**src/rtl/display_resultado.sv**
```systemverilog
// display_resultado: shows the signed 32-bit ALU result on a multiplexed
// NUM_DIG-digit 7-segment display. A sequential double-dabble engine converts
// the value to BCD. The finished result is written into a display buffer in a
// single cycle, so the scan logic never shows a half-converted number.
module display_resultado #(
  parameter int NUM_DIG     = 4,
  parameter int DIV_SCAN    = 50000,
  parameter int ATIVO_BAIXO = 1
) (
  input  logic               clock,
  input  logic               reset_n,
  input  logic [31:0]        valor,
  output logic [6:0]         segmentos,
  output logic [NUM_DIG-1:0] anodo,
  output logic               ocupado,
  output logic               estouro
);

  localparam int BW = 4 * NUM_DIG;
  localparam int IW = (NUM_DIG > 1) ? $clog2(NUM_DIG) : 1;
  localparam int CW = (DIV_SCAN > 1) ? $clog2(DIV_SCAN) : 1;

  localparam logic [IW-1:0] IDX_MAX = IW'(NUM_DIG - 1);
  localparam logic [CW-1:0] CNT_MAX = CW'(DIV_SCAN - 1);

  localparam logic [6:0] SEG_MENOS   = 7'b1000000;
  localparam logic [6:0] SEG_APAGADO = 7'b0000000;
  localparam logic [6:0] SEG_ZERO    = 7'b0111111;

  // 10^n - 1, the largest magnitude that fits in n decimal digits
  function automatic logic [31:0] lim10(input int n);
    logic [31:0] p;
    p = 32'd1;
    for (int i = 0; i < n; i++) p = p * 32'd10;
    return p - 32'd1;
  endfunction

  // A negative value spends one digit on the sign
  localparam logic [31:0] LIM_POS = lim10(NUM_DIG);
  localparam logic [31:0] LIM_NEG = lim10(NUM_DIG - 1);

  localparam logic [NUM_DIG-1:0][6:0] DBUF_RST =
    {{((NUM_DIG - 1) * 7){1'b0}}, SEG_ZERO};

  typedef enum logic [1:0] {OCIOSO, CONVERTE, GRAVA} estado_t;

  // Unsigned magnitude; -2^31 maps to 0x80000000
  function automatic logic [31:0] magnitude(input logic signed [31:0] v);
    return v[31] ? (~v + 32'd1) : v;
  endfunction

  // Double-dabble correction: +3 on every nibble that is 5 or more
  function automatic logic [BW-1:0] dd_adjust(input logic [BW-1:0] b);
    logic [BW-1:0] r;
    r = b;
    for (int i = 0; i < NUM_DIG; i++)
      if (b[4*i +: 4] >= 4'd5) r[4*i +: 4] = b[4*i +: 4] + 4'd3;
    return r;
  endfunction

  // Decimal digit to active-high gfedcba
  function automatic logic [6:0] seg7(input logic [3:0] d);
    case (d)
      4'd0:    return 7'b0111111;
      4'd1:    return 7'b0000110;
      4'd2:    return 7'b1011011;
      4'd3:    return 7'b1001111;
      4'd4:    return 7'b1100110;
      4'd5:    return 7'b1101101;
      4'd6:    return 7'b1111101;
      4'd7:    return 7'b0000111;
      4'd8:    return 7'b1111111;
      4'd9:    return 7'b1101111;
      default: return SEG_APAGADO;
    endcase
  endfunction

  // Board polarity of the segment drive
  function automatic logic [6:0] pol(input logic [6:0] s);
    return (ATIVO_BAIXO != 0) ? ~s : s;
  endfunction

  estado_t                   state_q, state_d;
  logic signed [31:0]        valor_q, valor_d;
  logic [31:0]               mag_q, mag_d;
  logic [BW-1:0]             bcd_q, bcd_d;
  logic [5:0]                shcnt_q, shcnt_d;
  logic                      ocupado_q, ocupado_d;
  logic                      estouro_q, estouro_d;
  logic [NUM_DIG-1:0][6:0]   dbuf_q, dbuf_d;
  logic [CW-1:0]             scan_q, scan_d;
  logic [IW-1:0]             idx_q, idx_d;
  logic [6:0]                seg_q, seg_d;
  logic [NUM_DIG-1:0]        anodo_q, anodo_d;

  logic [BW-1:0]             bcd_adj;
  logic [31:0]               abs_cap;
  logic                      neg;
  logic                      ovf;
  int                        msd;

  // Conversion FSM next state: capture, shift/add-3, then publish to buffer
  always_comb begin
    state_d   = state_q;
    valor_d   = valor_q;
    mag_d     = mag_q;
    bcd_d     = bcd_q;
    shcnt_d   = shcnt_q;
    ocupado_d = ocupado_q;
    estouro_d = estouro_q;
    dbuf_d    = dbuf_q;

    bcd_adj = dd_adjust(bcd_q);
    abs_cap = magnitude(valor_q);
    neg     = valor_q[31];
    ovf     = neg ? (abs_cap > LIM_NEG) : (abs_cap > LIM_POS);
    msd     = 0;
    for (int i = 0; i < NUM_DIG; i++)
      if (bcd_q[4*i +: 4] != 4'd0) msd = i;

    case (state_q)
      OCIOSO: begin
        if (valor != valor_q) begin
          valor_d   = valor;
          mag_d     = magnitude(valor);
          bcd_d     = '0;
          shcnt_d   = 6'd0;
          ocupado_d = 1'b1;
          state_d   = CONVERTE;
        end
      end
      CONVERTE: begin
        if (shcnt_q == 6'd32) begin
          state_d = GRAVA;
        end else begin
          {bcd_d, mag_d} = {bcd_adj[BW-2:0], mag_q, 1'b0};
          shcnt_d        = shcnt_q + 6'd1;
        end
      end
      GRAVA: begin
        for (int i = 0; i < NUM_DIG; i++) begin
          if (ovf)                        dbuf_d[i] = SEG_MENOS;
          else if (i <= msd)              dbuf_d[i] = seg7(bcd_q[4*i +: 4]);
          else if (neg && (i == msd + 1)) dbuf_d[i] = SEG_MENOS;
          else                            dbuf_d[i] = SEG_APAGADO;
        end
        estouro_d = ovf;
        ocupado_d = 1'b0;
        state_d   = OCIOSO;
      end
      default: state_d = OCIOSO;
    endcase
  end

  // Scan next state; digit select and segments come from the same index and
  // the post-edge buffer, so both change together on one edge
  always_comb begin
    scan_d = scan_q;
    idx_d  = idx_q;
    if (scan_q == CNT_MAX) begin
      scan_d = '0;
      idx_d  = (idx_q == IDX_MAX) ? '0 : idx_q + IW'(1);
    end else begin
      scan_d = scan_q + CW'(1);
    end
    seg_d   = pol(dbuf_d[idx_d]);
    anodo_d = ~({{(NUM_DIG - 1){1'b0}}, 1'b1} << idx_d);
  end

  // All state, with synchronous active-low reset
  always_ff @(posedge clock) begin
    if (!reset_n) begin
      state_q   <= OCIOSO;
      valor_q   <= '0;
      mag_q     <= '0;
      bcd_q     <= '0;
      shcnt_q   <= '0;
      ocupado_q <= 1'b0;
      estouro_q <= 1'b0;
      dbuf_q    <= DBUF_RST;
      scan_q    <= '0;
      idx_q     <= '0;
      seg_q     <= pol(SEG_ZERO);
      anodo_q   <= ~{{(NUM_DIG - 1){1'b0}}, 1'b1};
    end else begin
      state_q   <= state_d;
      valor_q   <= valor_d;
      mag_q     <= mag_d;
      bcd_q     <= bcd_d;
      shcnt_q   <= shcnt_d;
      ocupado_q <= ocupado_d;
      estouro_q <= estouro_d;
      dbuf_q    <= dbuf_d;
      scan_q    <= scan_d;
      idx_q     <= idx_d;
      seg_q     <= seg_d;
      anodo_q   <= anodo_d;
    end
  end

  assign segmentos = seg_q;
  assign anodo     = anodo_q;
  assign ocupado   = ocupado_q;
  assign estouro   = estouro_q;

endmodule

```
**config.mk**
```make
export PLATFORM = ihp-sg13g2
export DESIGN_NAME = display_resultado
export DESIGN_NICKNAME = d
export VERILOG_FILES = /design/src/rtl/display_resultado.sv
export SDC_FILE = /design/constraint.sdc
export NUM_CORES = 1
export LEC_CHECK = 0
export ABC_AREA = 1
export BUFFER_PORTS_ARGS = -buffer_cell sg13g2_buf_2
export CAP_MARGIN = 40
export CORE_ASPECT_RATIO = 0.7
export CORE_MARGIN = 25
export CORE_UTILIZATION = 30
export DETAILED_ROUTE_END_ITERATION = 12
export MAX_ROUTING_LAYER = Metal4
export PLACE_DENSITY = 0.56
export SLEW_MARGIN = 0
export SYNTH_ARGS = -nofsm -noshare
export SYNTH_HDL_FRONTEND = slang
export SYNTH_SLANG_ARGS = --single-unit
```
**constraint.sdc**
```tcl
create_clock -name clock -period 6.1 [get_ports clock]
set_input_delay 1.22 -clock clock [delete_from_list [all_inputs] [get_ports clock]]
set_output_delay 1.22 -clock clock [all_outputs]
set_load 0.05 [all_outputs]
```
==> results_tabular.tex, run 1 <==
\begin{tabular}{lr}
\hline
Metric & Value \\
\hline
\multicolumn{2}{l}{\textbf{Placed design}} \\
\quad DP Worst Slack & $\sim$2.3 ns \\
\quad Number of input and output port buffers inserted & 46 \\
\quad Detailed placement HPWL & about 31000 um \\
\quad Placer Congestion & 0.619 \\
\multicolumn{2}{l}{\textbf{Detailed routing}} \\
\quad Wirelength per Cell & $\sim$25 um \\
\quad Final routed DRC violation total & 0 \\
\quad Number of iterations in the first detailed-routing pass & 4 \\
\quad Aggregate routed wire length & 39100 um \\
\quad DRT antenna net count & 0 \\
\quad DR vias/cell & 5.67 \\
\quad Number of vias in the routed layout & between 8000 and 9000 \\
\quad Number of design-rule violations left by the first detailed-router iteration & between 400 and 500 \\
\multicolumn{2}{l}{\textbf{Power}} \\
\quad Lkg Pwr & $\sim$2.4 uW \\
\quad Sw Share & 0.197 \\
\quad Net switching component of the power & approximately 700 uW \\
\quad Share of power burned in the clock network & 0.455 \\
\quad Combinational Power Share & 0.085 \\
\quad P\_int & 2870 uW \\
\quad Largest voltage drop on the vdd net & between 0.002 and 0.0025 V \\
\quad Flop pwr share & 0.460 \\
\quad Power per Cell Area & between 150 and 200 nW/um\^{}2 \\
\multicolumn{2}{l}{\textbf{Yosys}} \\
\quad Most instantiated cells after synthesis & sg13g2\_nand2\_1, sg13g2\_dfrbpq\_1, sg13g2\_inv\_1 \\
\quad Cell taking the most area after synthesis & sg13g2\_dfrbpq\_1 \\
\quad Number of distinct library cells after synthesis & 28 \\
\quad Syn Inst Count & 1273 \\
\quad Number of synthesized register bits & 175 \\
\quad Proportion of synthesized chip area in sequential cells & 0.482 \\
\quad Prevailing post-synth register cell & sg13g2\_dfrbpq\_1 \\
\quad Synth Cell Area & $\sim$18000 sq um \\
\quad Area contributors post-synth & sg13g2\_dfrbpq\_1, sg13g2\_nand2\_1, sg13g2\_a21oi\_1 \\
\quad Fraction of post-synthesis cell area in the top cell type by area & 0.482 \\
\quad Mean area per synthesized cell & about 14 sq um \\
\quad Most common cell in the synthesized netlist & sg13g2\_nand2\_1 \\
\quad Yosys Warn Count & 1 \\
\multicolumn{2}{l}{\textbf{Worst setup path}} \\
\quad Nature of the critical path startpoint & input port \\
\quad Crit Path Max Fanout & 7 \\
\quad Dominant delay contributor by cell family on the critical path & simple AND/OR/NAND/NOR gates \\
\quad Critical path class & input port to flip-flop \\
\quad FF-to-FF path depth & 19 \\
\quad Most used cell, CP & sg13g2\_nor2\_1 \\
\quad Cell chain of the critical path & buf\_2 -> inv\_1 -> a22oi\_1 -> nand4\_1 -> nor4\_1 -> nand3\_1 -> and2\_1 -> nand2\_1 -> nand2\_1 -> nor2\_1 -> buf\_1 -> buf\_1 -> a22oi\_1 -> inv\_1 -> nor2\_1 -> nor2\_1 -> nor2\_1 \\
\quad CP Data Required Time & 6.27 ns \\
\quad Arrival time worst endpoint & between 3 and 4 ns \\
\quad Buffers \& Inverters on Critical Path & 5 \\
\quad Biggest cell delay along the critical path & about 0.25 ns \\
\quad Reg2Reg Capture Point & segmentos[2] \\
\quad Critical path capture point type & flip-flop \\
\quad Worst reg2reg setup slack & slightly above 3 ns \\
\quad Critical register-to-register path startpoint & valor\_q[1] \\
\quad Master of the slowest instance on the critical path & sg13g2\_nor2\_1 \\
\multicolumn{2}{l}{\textbf{Final layout}} \\
\quad Relative area change from synthesis to final layout & 21.2\% \\
\quad Ratio of cells with drive above 1 in the final layout & 0.0722 \\
\quad Fillcell total & 3797 \\
\quad Final cell utilization of the core & 0.371 \\
\quad Number of nets at the end of the flow & about 1600 \\
\quad Antenna cells & 0 \\
\multicolumn{2}{l}{\textbf{GRT}} \\
\quad Maximum number of pins on one net before global-route repair & 17 \\
\quad Global-route wire length before repair & a little over 60000 um \\
\quad GRT Residual Overflow & 0 \\
\quad Global Route Usage Sum & 0.0823 \\
\quad Number of global-route vias before repair & roughly 9200 \\
\quad Antenna violations before repair & 0 \\
\multicolumn{2}{l}{\textbf{STA}} \\
\quad Min Tclk post-route & approximately 3.5 ns \\
\quad Final count of pins violating max slew & 0 \\
\quad Total negative slack & 0 ns \\
\quad Hold slack & between 0.2 and 0.3 ns \\
\quad Number of failing hold endpoints at the final stage & 0 \\
\quad Max-fanout violation count & 1 \\
\quad Clk\_skew & 0.00746 ns \\
\quad Worst Tran Pin Value & 0.379 ns \\
\quad Maximum clock rate & between 200 and 300 MHz \\
\quad Slew headroom & 0.849 \\
\quad Slack of the critical path & 2.59 ns \\
\quad RSZ-0062 raised after global routing & false \\
\quad Count of final setup violators & 0 \\
\quad Final clock period utilization by the worst path & 0.575 \\
\multicolumn{2}{l}{\textbf{Floorplan}} \\
\quad Tap Cells & 0 \\
\quad \# IOs & 47 \\
\quad DIE WIDTH & approximately 340 um \\
\quad Effective utilization at floorplan & 0.306 \\
\quad Die Height & 254 um \\
\quad Die area & 86600 sq um \\
\quad FP Rows & between 50 and 60 \\
\quad Core Box Area & around 58000 sq um \\
\multicolumn{2}{l}{\textbf{Min path}} \\
\quad Worst hold-check path type & flip-flop to flip-flop \\
\quad Endpoint with the worst hold slack & scan\_q[0] \\
\quad Cells on Worst Hold Path & 1 \\
\quad Worst hold start & scan\_q[0] \\
\multicolumn{2}{l}{\textbf{Clock tree}} \\
\quad Clock tree sinks & around 180 \\
\quad Clock tree buffer depth & 3 \\
\quad TritonCTS clock tree & done \\
\quad Clock latency on the worst-skew pair & 0.29 ns \\
\quad Post-cts repair resize count & 0 \\
\quad Post-CTS Setup Repair Bufs & 0 \\
\quad Clock-pin slew of the registers on the worst-case setup and hold paths & around 0.02 ns \\
\quad H-tree depth reported by CTS & 5 \\
\quad Cts bufs inserted & between 40 and 50 \\
\quad CTS hold repair buffers & 0 \\
\quad Buffer cell driving the clock tree root & sg13g2\_buf\_16 \\
\multicolumn{2}{l}{\textbf{Job}} \\
\quad Count of maximum capacitance violations & 0 \\
\multicolumn{2}{l}{\textbf{Outcome}} \\
\quad Result of the run & finished, violations left \\
\quad Violations in the final reports & max-fanout violations \\
\hline
\end{tabular}
-- metal layers --
metal	vias to the layer above	track usage	part of all wire	wire, um
Metal1	4677	-	-	-
Metal2	3984	0.122	0.45	17600
Metal3	141	0.116	0.53	20800
Metal4	0	0	0.018	712
Metal5	-	-	0	0
-- power groups by stage --
stage          clock, uW  sequential (uW)  combinational [uW]
2_1_floorplan          0             1640                 215
3_3_place_gp           0             1650                 293
3_5_place_dp           0             1650                 295
4_1_cts             1650             1640                 297
5_1_grt             1700             1650                 339
6_report            1630             1640                 303
-- worst max path at each step --
stage                   start  slack, ns         to  depth (start not counted)
floorplan            valor[1]       3.05  mag_q[29]                         15
global route        valor[20]       2.33  flip-flop                         17
finish               valor[8]       2.59  flip-flop                         17
detailed placement   valor[8]       2.30  flip-flop                         17
global placement     valor[8]       2.32  flip-flop                         17
CTS                  valor[8]       2.63  flip-flop                         17
-- through the flow --
step           instance area, sq um  power [uW]  cells
2_1_floorplan                 19100        1850   1447
3_3_place_gp                  19300        1950   1488
3_5_place_dp                  19300        1950   1488
4_1_cts                       21600        3590   1552
5_1_grt                       21600        3690   1552
6_report                      21600        3580   1552
-- layout by cell type (no fill, tap or decap) --
cell type          n
sg13g2_tiehi     175
sg13g2_inv_2       2
sg13g2_buf_1      65
sg13g2_xor2_1      6
sg13g2_nand2_2     5
sg13g2_nor3_1     32
sg13g2_a22oi_1    44
sg13g2_nor2_2      2
sg13g2_o21ai_1   124
sg13g2_dfrbpq_1  175
sg13g2_nor2_1    135
sg13g2_buf_16     49
sg13g2_nand3_1    61
sg13g2_nand2_1   207
sg13g2_nor4_1      6
sg13g2_nand3b_1    4
sg13g2_buf_2      46
sg13g2_a21oi_1   130
sg13g2_and2_1      1
sg13g2_nor2b_1    18
sg13g2_nor3_2      7
sg13g2_nor2b_2     1
sg13g2_nand4_1    26
sg13g2_inv_1     177
sg13g2_xnor2_1    32
sg13g2_a221oi_1    1
sg13g2_nand2b_1   21
-- cells by family after synthesis --
group / after synthesis / synth area share
buffers and inverters: 234 / 0.0888
XOR/XNOR: 38 / 0.0310
other: 1 / 0.000408
flip-flops: 175 / 0.482
AO/OA/AOI/OAI: 299 / 0.157
AND/OR/NAND/NOR: 526 / 0.241
-- final cells by class --
class / count / area (sq um) / area share
Timing Repair Buffer: 111 / 889 / 0.0412
Sequential cell: 175 / 8570 / 0.397
Multi-Input combinational cell: 863 / 7640 / 0.354
Clock buffer: 49 / 2220 / 0.103
Tie cell: 175 / 1270 / 0.0589
Inverter: 164 / 896 / 0.0415
Clock inverter: 15 / 81.6 / 0.00378
Note: power is estimated with default switching activity, not from simulation.
==> run 2, diff against run 1 <==
Clock period 6.1 ns to 3.29 ns, I/O delays scaled along.
==> results_tabular.tex, run 2 (synthesis results as in run 1) <==
\begin{tabular}{lr}
\hline
Metric & Value \\
\hline
\multicolumn{2}{l}{\textbf{Outcome}} \\
\quad Result of the run & finished, violations left \\
\quad Violations in the final reports & max-fanout violations \\
\multicolumn{2}{l}{\textbf{STA}} \\
\quad Number of failing hold endpoints at the final stage & 0 (unchanged) \\
\quad Total negative slack & 0 ns (unchanged) \\
\quad Maximum clock rate & between 300 and 400 MHz \\
\quad Worst Tran Pin Value & 0.376 ns (-0.00332 ns) \\
\quad Slack of the critical path & 0.338 ns (-2.26 ns) \\
\quad Max-fanout violation count & 1 (unchanged) \\
\quad Final count of pins violating max slew & 0 (unchanged) \\
\quad Slew headroom & 0.850 (+0.00132) \\
\quad Clk\_skew & 0.00541 ns (-0.00205 ns) \\
\quad RSZ-0062 raised after global routing & false \\
\quad Count of final setup violators & 0 (unchanged) \\
\quad Min Tclk post-route & 2.95 ns \\
\quad Final clock period utilization by the worst path & 0.897 \\
\multicolumn{2}{l}{\textbf{Worst setup path}} \\
\quad Dominant delay contributor by cell family on the critical path & simple AND/OR/NAND/NOR gates \\
\quad Crit Path Max Fanout & 8 (+1) \\
\quad Master of the slowest instance on the critical path & sg13g2\_nand2\_1 \\
\quad CP Data Required Time & 3.46 ns (-2.81 ns) \\
\quad Cell chain of the critical path & nor3\_2 -> nand3\_1 -> nor3\_2 -> nand4\_1 -> nor3\_2 -> nand2\_1 -> nand2\_2 -> nand3\_1 -> nor2\_2 -> nor2\_1 -> nor2\_1 -> nand3\_1 -> nor2b\_2 -> nand2\_1 -> o21ai\_1 -> nand2\_1 -> nand2\_1 -> nor2\_1 \\
\quad Critical path class & flip-flop to flip-flop \\
\quad Arrival time worst endpoint & 3.12 ns (-0.55 ns) \\
\quad Nature of the critical path startpoint & flip-flop \\
\quad Buffers \& Inverters on Critical Path & 0 (-5) \\
\quad Most used cell, CP & sg13g2\_nand2\_1 \\
\quad Biggest cell delay along the critical path & 0.30 ns (+0.05 ns) \\
\quad Critical path capture point type & flip-flop \\
\multicolumn{2}{l}{\textbf{GRT}} \\
\quad Number of global-route vias before repair & 9171 (unchanged) \\
\quad Global-route wire length before repair & 60000 um (-0.97\%) \\
\quad GRT Residual Overflow & 0 (unchanged) \\
\quad Metal4 GRT Util & 0 (unchanged) \\
\quad Global Route Usage Sum & 0.0812 (-0.00117) \\
\quad GRT Metal3 Usage & 0.114 (-0.00225) \\
\quad Antenna violations before repair & 0 (unchanged) \\
\quad Highest-utilization routing layer at the global route stage & Metal2 \\
\quad Maximum number of pins on one net before global-route repair & 17 (unchanged) \\
\quad GR Util Metal2 & 0.121 (-0.000976) \\
\multicolumn{2}{l}{\textbf{Clock tree}} \\
\quad CTS hold repair buffers & 0 (unchanged) \\
\quad H-tree depth reported by CTS & 5 (unchanged) \\
\quad Buffer cell driving the clock tree root & sg13g2\_buf\_16 \\
\quad Clock latency on the worst-skew pair & 0.29 ns (about the same) \\
\quad Cts bufs inserted & 49 (unchanged) \\
\quad Clock tree sinks & 175 (unchanged) \\
\quad Clock-pin slew of the registers on the worst-case setup and hold paths & 0.02 ns (about the same) \\
\quad Post-cts repair resize count & 0 (unchanged) \\
\quad TritonCTS clock tree & done \\
\quad Clock tree buffer depth & 3 (unchanged) \\
\quad Post-CTS Setup Repair Bufs & 0 (unchanged) \\
\multicolumn{2}{l}{\textbf{Placed design}} \\
\quad Number of input and output port buffers inserted & 46 (unchanged) \\
\quad DP Worst Slack & 0.153 ns (-2.15 ns) \\
\quad Detailed placement HPWL & 30600 um (-0.71\%) \\
\quad Placer Congestion & 0.598 (-3.4\%) \\
\multicolumn{2}{l}{\textbf{Power}} \\
\quad Sw Share & 0.195 (-0.00175) \\
\quad Flop pwr share & 0.460 (about the same) \\
\quad Combinational Power Share & 0.084 (about the same) \\
\quad Share of power burned in the clock network & 0.456 (about the same) \\
\quad Largest voltage drop on the vdd net & 0.00583 V (+180\%) \\
\quad P\_int & 5330 uW (+86\%) \\
\quad Net switching component of the power & 1290 uW (+83\%) \\
\quad Lkg Pwr & 2.39 uW (+0.41\%) \\
\quad Power per Cell Area & 306 nW/um\^{}2 (+85\%) \\
\multicolumn{2}{l}{\textbf{Floorplan}} \\
\quad Die Height & 254 um (unchanged) \\
\quad Core Box Area & 58200 sq um (unchanged) \\
\quad FP Rows & 53 (unchanged) \\
\quad Tap Cells & 0 (unchanged) \\
\quad \# IOs & 47 (unchanged) \\
\quad Effective utilization at floorplan & 0.306 (unchanged) \\
\quad Die area & 86600 sq um (unchanged) \\
\quad DIE WIDTH & 341 um (unchanged) \\
\multicolumn{2}{l}{\textbf{Job}} \\
\quad Count of maximum capacitance violations & 0 (unchanged) \\
\multicolumn{2}{l}{\textbf{Detailed routing}} \\
\quad DRT antenna net count & 0 (unchanged) \\
\quad Number of vias in the routed layout & 8695 (-1.2\%) \\
\quad Wirelength per Cell & 24.5 um (-2.6\%) \\
\quad Number of iterations in the first detailed-routing pass & 5 (+1) \\
\quad DR vias/cell & 5.58 (-1.6\%) \\
\quad Number of design-rule violations left by the first detailed-router iteration & 334 (-30\%) \\
\quad Final routed DRC violation total & 0 (unchanged) \\
\quad Aggregate routed wire length & 38200 um (-2.2\%) \\
\multicolumn{2}{l}{\textbf{Final layout}} \\
\quad Relative area change from synthesis to final layout & 21.4\% \\
\quad Fillcell total & 3736 (-1.6\%) \\
\quad Multi-input gate area & 7640 sq um (unchanged) \\
\quad Top library cells by usage in the layout, fill and taps aside & sg13g2\_nand2\_1, sg13g2\_inv\_1, sg13g2\_dfrbpq\_1, sg13g2\_tiehi, sg13g2\_nor2\_1 \\
\quad Reg area & 8570 sq um (unchanged) \\
\quad Antenna cells & 0 (unchanged) \\
\quad Most frequent standard cell in the layout excluding fill and tap cells & sg13g2\_nand2\_1 \\
\quad Ratio of cells with drive above 1 in the final layout & 0.0725 (+0.000364) \\
\quad Number of nets at the end of the flow & 1579 (+0.38\%) \\
\multicolumn{2}{l}{\textbf{Min path}} \\
\quad Worst hold-check path type & flip-flop to flip-flop \\
\hline
\end{tabular}
[run 2: changes by cell type in the layout (fill, tap and decap cells not counted)]
cell / previous run / this run
sg13g2_buf_1: 65 / 70
sg13g2_buf_2: 46 / 47
[run 2: area by class of cell]
class | instances | area share
Clock inverter | 15 | 0.00378
Tie cell | 175 | 0.0587
Sequential cell | 175 | 0.397
Multi-Input combinational cell | 863 | 0.353
Timing Repair Buffer | 117 | 0.0432
Inverter | 164 | 0.0415
Clock buffer | 49 | 0.103
[run 2: through the flow]
stage          std cells  total power [uW]  hold slack [ns]  utilization  instance area [sq um]
5_1_grt             1558              6830            0.287        0.372                  21600
3_5_place_dp        1494              3610            0.258        0.332                  19300
4_1_cts             1558              6640            0.265        0.372                  21600
2_1_floorplan       1447              3440            0.246            -                  19100
3_3_place_gp        1494              3600            0.258        0.332                  19300
6_report            1558              6620            0.262        0.372                  21600
[run 2: power groups by stage]
stage / registers [uW] / clock network [uW] / logic, uW
after floorplan: 3040 / 0 / 399
final: 3040 / 3020 / 557
after global routing: 3050 / 3150 / 628
after CTS: 3040 / 3050 / 548
after detailed placement: 3060 / 0 / 545
after global placement: 3060 / 0 / 543
[run 2: worst paths after layout]
| kind | cells after the start | start | end | slack, ns |
|---|---|---|---|---|
| worst min-delay path | 1 | scan_q[0] | scan_q[0] | 0.26 |
| worst max-delay path | 18 | valor_q[2] | segmentos[5] | 0.34 |
| worst max register to register | 18 | valor_q[2] | segmentos[5] | 0.34 |
| worst min register to register | 1 | scan_q[0] | scan_q[0] | 0.26 |
[run 2: routing by layer]
metal	vias to the layer above	wire length, um
Metal1	4679	-
Metal2	3907	17300
Metal3	109	20300
Metal4	0	613
Metal5	-	0
